$ cat config.mk
export PLATFORM = ihp-sg13g2
export DESIGN_NAME = processor_core
export DESIGN_NICKNAME = d
export VERILOG_FILES = /design/src/rtl/processor_core.sv
export SDC_FILE = /design/constraint.sdc
export NUM_CORES = 1
export LEC_CHECK = 0
export BUFFER_PORTS_ARGS = -buffer_cell sg13g2_buf_1
export CAP_MARGIN = 20
export CORE_ASPECT_RATIO = 0.75
export CORE_MARGIN = 18
export CORE_UTILIZATION = 55
export DETAILED_ROUTE_END_ITERATION = 8
export GPL_TIMING_DRIVEN = 0
export PLACE_DENSITY_LB_ADDON = 0.2
export SYNTH_ARGS = -nofsm -noshare
export SYNTH_HDL_FRONTEND = slang
export SYNTH_SLANG_ARGS = --single-unit
$ cat constraint.sdc
create_clock -name clock -period 5.5 [get_ports clock]
set_input_delay 1.1 -clock clock [delete_from_list [all_inputs] [get_ports clock]]
set_output_delay 1.1 -clock clock [all_outputs]
set_load 0.01 [all_outputs]
$ cat src/rtl/processor_core.sv
// Multicycle FETCH/EXEC/MEM core. Drives an external sync-read ROM and RAM and an
// external regfile with combinational reads; all decode is taken from q_imem.
module processor_core (
    input  logic        clock,
    input  logic        reset,
    output logic [31:0] address_imem,
    input  logic [31:0] q_imem,
    output logic        ctrl_writeEnable,
    output logic [4:0]  ctrl_writeReg,
    output logic [4:0]  ctrl_readRegA,
    output logic [4:0]  ctrl_readRegB,
    output logic [31:0] data_writeReg,
    input  logic [31:0] data_readRegA,
    input  logic [31:0] data_readRegB,
    output logic        wren,
    output logic [31:0] address_dmem,
    output logic [31:0] data,
    input  logic [31:0] q_dmem
);
    typedef enum logic [1:0] {S_FETCH = 2'd0, S_EXEC = 2'd1, S_MEM = 2'd2} state_e;

    localparam logic [4:0] OP_RTYPE = 5'b00000;
    localparam logic [4:0] OP_J     = 5'b00001;
    localparam logic [4:0] OP_BNE   = 5'b00010;
    localparam logic [4:0] OP_JAL   = 5'b00011;
    localparam logic [4:0] OP_JR    = 5'b00100;
    localparam logic [4:0] OP_ADDI  = 5'b00101;
    localparam logic [4:0] OP_BLT   = 5'b00110;
    localparam logic [4:0] OP_SW    = 5'b00111;
    localparam logic [4:0] OP_LW    = 5'b01000;
    localparam logic [4:0] OP_SETX  = 5'b10101;
    localparam logic [4:0] OP_BEX   = 5'b10110;

    localparam logic [4:0] ALU_ADD = 5'b00000;
    localparam logic [4:0] ALU_SUB = 5'b00001;
    localparam logic [4:0] ALU_AND = 5'b00010;
    localparam logic [4:0] ALU_OR  = 5'b00011;
    localparam logic [4:0] ALU_SLL = 5'b00100;
    localparam logic [4:0] ALU_SRA = 5'b00101;

    localparam logic [4:0] REG_STATUS = 5'd30;
    localparam logic [4:0] REG_LINK   = 5'd31;

    state_e      state_q, state_d;
    logic [31:0] pc_q, pc_d;

    logic [4:0]  opcode, rd, rs, rt, shamt, aluop;
    logic [31:0] imm_sext, target;
    logic        is_rtype, is_lw, is_sw, is_bex, reads_rd;

    assign opcode   = q_imem[31:27];
    assign rd       = q_imem[26:22];
    assign rs       = q_imem[21:17];
    assign rt       = q_imem[16:12];
    assign shamt    = q_imem[11:7];
    assign aluop    = q_imem[6:2];
    assign imm_sext = {{15{q_imem[16]}}, q_imem[16:0]};
    assign target   = {5'd0, q_imem[26:0]};

    assign is_rtype = (opcode == OP_RTYPE);
    assign is_lw    = (opcode == OP_LW);
    assign is_sw    = (opcode == OP_SW);
    assign is_bex   = (opcode == OP_BEX);
    assign reads_rd = is_sw || (opcode == OP_BNE) || (opcode == OP_BLT) || (opcode == OP_JR);

    assign ctrl_readRegA = is_bex ? REG_STATUS : rs;
    assign ctrl_readRegB = is_rtype ? rt : (reads_rd ? rd : rt);

    // One adder serves add/addi and the effective address for lw/sw.
    logic [31:0] alu_a, alu_b, sum, diff;
    logic        add_ovf, sub_ovf;

    assign alu_a   = data_readRegA;
    assign alu_b   = is_rtype ? data_readRegB : imm_sext;
    assign sum     = alu_a + alu_b;
    assign diff    = alu_a - alu_b;
    assign add_ovf = (alu_a[31] == alu_b[31]) && (sum[31] != alu_a[31]);
    assign sub_ovf = (alu_a[31] != alu_b[31]) && (diff[31] != alu_a[31]);

    assign address_dmem = sum;
    assign data         = data_readRegB;
    assign address_imem = pc_q;

    // Register write selected during EXEC; overflow redirects the write to r30.
    logic        ex_we;
    logic [4:0]  ex_reg;
    logic [31:0] ex_data;

    always_comb begin
        ex_we   = 1'b0;
        ex_reg  = rd;
        ex_data = sum;
        unique case (opcode)
            OP_RTYPE: begin
                unique case (aluop)
                    ALU_ADD: begin
                        ex_we = 1'b1;
                        if (add_ovf) begin
                            ex_reg  = REG_STATUS;
                            ex_data = 32'd1;
                        end
                    end
                    ALU_SUB: begin
                        ex_we   = 1'b1;
                        ex_data = diff;
                        if (sub_ovf) begin
                            ex_reg  = REG_STATUS;
                            ex_data = 32'd3;
                        end
                    end
                    ALU_AND: begin
                        ex_we   = 1'b1;
                        ex_data = alu_a & alu_b;
                    end
                    ALU_OR: begin
                        ex_we   = 1'b1;
                        ex_data = alu_a | alu_b;
                    end
                    ALU_SLL: begin
                        ex_we   = 1'b1;
                        ex_data = alu_a << shamt;
                    end
                    ALU_SRA: begin
                        ex_we   = 1'b1;
                        ex_data = 32'($signed(alu_a) >>> shamt);
                    end
                    default: ex_we = 1'b0;
                endcase
            end
            OP_ADDI: begin
                ex_we = 1'b1;
                if (add_ovf) begin
                    ex_reg  = REG_STATUS;
                    ex_data = 32'd2;
                end
            end
            OP_JAL: begin
                ex_we   = 1'b1;
                ex_reg  = REG_LINK;
                ex_data = pc_q + 32'd1;
            end
            OP_SETX: begin
                ex_we   = 1'b1;
                ex_reg  = REG_STATUS;
                ex_data = target;
            end
            default: ex_we = 1'b0;
        endcase
    end

    // Branch operands: B carries rd, A carries rs (or r30 for bex).
    logic        br_ne, br_lt;
    logic [31:0] pc_inc;

    assign br_ne  = (data_readRegB != data_readRegA);
    assign br_lt  = ($signed(data_readRegB) < $signed(data_readRegA));
    assign pc_inc = pc_q + 32'd1;

    always_comb begin
        pc_d = pc_q;
        if (state_q == S_EXEC && !is_lw) begin
            unique case (opcode)
                OP_J, OP_JAL: pc_d = target;
                OP_JR:        pc_d = data_readRegB;
                OP_BNE:       pc_d = br_ne ? pc_inc + imm_sext : pc_inc;
                OP_BLT:       pc_d = br_lt ? pc_inc + imm_sext : pc_inc;
                OP_BEX:       pc_d = (data_readRegA != 32'd0) ? target : pc_inc;
                default:      pc_d = pc_inc;
            endcase
        end else if (state_q == S_MEM) begin
            pc_d = pc_inc;
        end
    end

    always_ff @(posedge clock or posedge reset) begin
        if (reset) begin
            state_q <= S_FETCH;
            pc_q    <= 32'd0;
        end else begin
            state_q <= state_d;
            pc_q    <= pc_d;
        end
    end

    always_comb begin
        state_d = S_FETCH;
        unique case (state_q)
            S_FETCH: state_d = S_EXEC;
            S_EXEC:  state_d = is_lw ? S_MEM : S_FETCH;
            S_MEM:   state_d = S_FETCH;
            default: state_d = S_FETCH;
        endcase
    end

    always_comb begin
        ctrl_writeEnable = 1'b0;
        ctrl_writeReg    = ex_reg;
        data_writeReg    = ex_data;
        wren             = 1'b0;
        unique case (state_q)
            S_EXEC: begin
                ctrl_writeEnable = ex_we && (ex_reg != 5'd0);
                wren             = is_sw;
            end
            S_MEM: begin
                ctrl_writeEnable = (rd != 5'd0);
                ctrl_writeReg    = rd;
                data_writeReg    = q_dmem;
            end
            default: ;
        endcase
    end
endmodule

==> flow_metrics.env <==
export IMPL_netlist_instances=2685
export IMPL_cp_arrival_ps=4550
export IMPL_die_h_um=231
export IMPL_cts_hold_buffers=0
export IMPL_drive_gt1_share_pct=6.08
export IMPL_fmax_ghz=0.177
export IMPL_core_sq_mm=0.0502
export IMPL_tapCellCount=0
export IMPL_criticalPathCategory="in -> out"
export IMPL_grt_metal3_usage_pct=38.9
export IMPL_synth_seq_cells=34
export IMPL_yosysUniqueCellTypes=39
export IMPL_start_util_pct=55.9
export IMPL_synth_area_per_cell_sq_um=10.4
export IMPL_cp_required_ps=4400
export IMPL_clock_path_buffers=2
export IMPL_use_metal4_pct=3.86
export IMPL_power_frac_clock_pct=10.8
export IMPL_clk_pin_slew_ps=30
export IMPL_critical_path_slowest_cell="a221oi_1"
export IMPL_nNetsFinal=3298
export IMPL_hold_viol_final=0
export IMPL_path_delay_family="compound AO/OA/AOI/OAI gates"
export IMPL_dieArea_sq_mm=0.0687
export IMPL_fin_crit_ps=5650
export IMPL_cap_violations=0
export IMPL_dpl_cell_count=3059
export IMPL_p_switching_mw=1.50
export IMPL_powerDensity_mw_per_mm2=92.6
export IMPL_min_period_over_period_pct=103
export IMPL_netlist_area_sq_mm=0.0280
export IMPL_drc=0
export IMPL_syn_nets=2815
export IMPL_diodes=0
export IMPL_crit_buf_inv=12
export IMPL_cts_buffers=9
export IMPL_placement_setup_worst_slack_ps=-1100
export IMPL_area_delta_synth_final_pct=16.3
export IMPL_grt_pass1_vias=22017
export IMPL_hold_path_class="reg -> reg"
export IMPL_synth_top_cell_by_area="o21ai_1"
export IMPL_worstMarginPinSlew_ps=479
export IMPL_die_w_um=297
export IMPL_ys_warn_count=1
export IMPL_synth_top_cell_area_share_pct=9.26
export IMPL_h_tree_depth=3
export IMPL_drt_pass1_iter_count=5
export IMPL_clk_latency_ps=210
export IMPL_drt_vias_per_instance=7.65
export IMPL_grtUsageTotal_pct=22.5
export IMPL_pwr_share_seq_pct=17.4
export IMPL_hpwl_um=105000
export IMPL_crit_fanout=8
export IMPL_status="complete, but fails checks"
export IMPL_finalNonFillerCells=3172
export IMPL_swShare_pct=49.6
export IMPL_skew_ps=3.95
export IMPL_max_stage_delay_ps=320
export IMPL_fin_ws_ps=-153
export IMPL_post_drt_wl_per_cell_um=39.4
export IMPL_cp_end_kind="output pin"
export IMPL_num_io_pins=275
export IMPL_root_buffer="buf_8"
export IMPL_setup_viol=32
export IMPL_ys_top_cells_by_area="o21ai_1, buf_1, mux2_1, a21oi_1, nor2_1"
export IMPL_routed_wl_um=125000
export IMPL_fill_cells=2890
export IMPL_antenna_found_initial=0
export IMPL_ir_drop_v=0.00657
export IMPL_slew_headroom_pct=80.9
export IMPL_cts_sinks=34
export IMPL_intPower_mw=1.52
export IMPL_num_rows=51
export IMPL_cts_tree="built"
export IMPL_drt_antenna_violating_nets=0
export IMPL_startpoint_type="primary input"
export IMPL_violations="setup timing"
export IMPL_gp_congestion=0.739
export IMPL_pwr_share_comb_pct=71.9
export IMPL_overflow=0
export IMPL_crit_top_cell="buf_16"
export IMPL_drv_fanout=0
export IMPL_busiest_layer="Metal2"
export IMPL_dr_first_iter_drc_count=3032
export IMPL_grt_util_metal2_pct=43.0
export IMPL_grt_pass1_wl_um=173000
export IMPL_yosysSeqAreaShare_pct=5.94
export IMPL_dr_total_vias=24257
export IMPL_grt_start_max_net_pins=9
export IMPL_port_buffers=194
export IMPL_slew_viol_final=0
export IMPL_rsz0062_at_grt="yes"
export IMPL_p_leak_nw=1250
-- power groups by stage --
stage | Combinational (mW) | Clock, mW | Sequential, mW
after floorplan | 1.34 | 0 | 0.543
after global placement | 1.91 | 0 | 0.522
after detailed placement | 2.00 | 0 | 0.528
after CTS | 2.05 | 0.328 | 0.525
after global routing | 2.28 | 0.339 | 0.533
final | 2.17 | 0.325 | 0.524
-- registers in the layout, summed over array words and instances (netlist names) --
| name | count |
|---|---|
| address_imem | 32 |
| state_q | 2 |
-- area by class of cell --
cell class                      count  area, sq um  share of cell area, %
Timing Repair Buffer              475         3970                   12.2
Clock buffer                        9          386                   1.19
Buffer                            405         3450                   10.6
Inverter                          117          639                   1.96
Multi-Input combinational cell   2126        22400                   68.9
Clock inverter                      6         32.7                  0.100
Sequential cell                    34         1670                   5.11
-- logic make-up (layout without fill, tap and decap cells) --
kind of cell	Yosys count	in the layout	synth area share, %
compound gates	788	788	29.4
xor+xnor	175	175	9.07
buf+inv	525	1012	14.4
flops	34	34	5.94
mux	139	139	9.51
simple gates	1024	1024	31.6
-- worst paths after layout --
path | start | end | slack, ps | depth (start not counted)
max in group asynchronous | reset | address_imem[7]$_DFFE_PP0P_ | 3720 | 4
hold / removal | state_q[1]$_DFF_PP0_ | state_q[0]$_DFF_PP0_ | 280 | 1
setup reg to reg | address_imem[0]$_DFFE_PP0P_ | address_imem[30]$_DFFE_PP0P_ | 2010 | 19
setup / recovery | q_imem[31] | data_writeReg[11] | -150 | 26
hold reg to reg | state_q[1]$_DFF_PP0_ | state_q[0]$_DFF_PP0_ | 280 | 1
min in group asynchronous | reset | address_imem[22]$_DFFE_PP0P_ | 1330 | 3
-- synthesized netlist by cell type --
cell,count
a21o_1,71
a21oi_1,230
a21oi_2,3
a221oi_1,130
a22oi_1,68
and2_1,53
and3_1,23
and4_1,12
buf_1,339
buf_16,2
buf_2,37
buf_4,21
buf_8,9
dfrbpq_1,34
inv_1,116
inv_2,1
mux2_1,131
mux2_2,1
mux4_1,7
nand2_1,226
nand2_2,3
nand2b_1,59
nand2b_2,1
nand3_1,86
nand3b_1,11
nand4_1,37
nor2_1,287
nor2_2,4
nor2b_1,44
nor3_1,65
nor3_2,2
nor4_1,45
nor4_2,3
o21ai_1,286
or2_1,43
or3_1,10
or4_1,10
xnor2_1,99
xor2_1,76
-- placed cells by master, fill, tap and decap left out, types with 3 or more instances in the layout --
| cell | instances |
|---|---|
| nor3_1 | 63 |
| buf_2 | 89 |
| a21oi_1 | 227 |
| xnor2_1 | 99 |
| nor2b_1 | 43 |
| nor3_2 | 4 |
| or2_1 | 43 |
| mux2_1 | 130 |
| nand4_1 | 37 |
| and4_1 | 12 |
| buf_1 | 736 |
| o21ai_1 | 286 |
| or3_1 | 10 |
| nand2_2 | 6 |
| dfrbpq_1 | 34 |
| xor2_1 | 76 |
| nor4_2 | 8 |
| nand3b_1 | 11 |
| a21o_1 | 70 |
| and2_1 | 52 |
| nand2_1 | 223 |
| a22oi_1 | 68 |
| nor2_2 | 7 |
| nand3_1 | 86 |
| nor4_1 | 40 |
| inv_1 | 122 |
| a21oi_2 | 6 |
| nand2b_1 | 57 |
| and3_1 | 23 |
| nand2b_2 | 3 |
| nor2_1 | 284 |
| or4_1 | 10 |
| a221oi_1 | 130 |
| buf_8 | 19 |
| buf_4 | 27 |
| buf_16 | 18 |
| mux4_1 | 7 |
-- layer usage --
metal / vias to the layer above / part of all wire, % / wire length [um]
Metal1: 10291 / - / -
Metal2: 10764 / 32 / 40500
Metal3: 2709 / 46 / 56900
Metal4: 493 / 15 / 18700
Metal5: - / 7.1 / 8930
-- repair_timing --
item,CTS,global route
gates resized for setup,60,72
setup endpoints to repair,39,38
pin swaps,36,47
setup buffers,76,38
-- stage by stage --
step / instance area, sq um / power [mW] / hold slack [ps] / utilization, % / setup TNS, ps
6_report: 32600 / 3.02 / 283 / 65.0 / -1970
5_1_grt: 32600 / 3.15 / 299 / 65.0 / -2620
4_1_cts: 32000 / 2.90 / 274 / 63.8 / -7.43
3_5_place_dp: 30700 / 2.53 / 267 / 61.3 / -29210
3_3_place_gp: 29400 / 2.44 / 254 / 58.7 / -899
2_1_floorplan: 28000 / 1.88 / 247 / - / 0
Power figures use the tool's default switching activity.
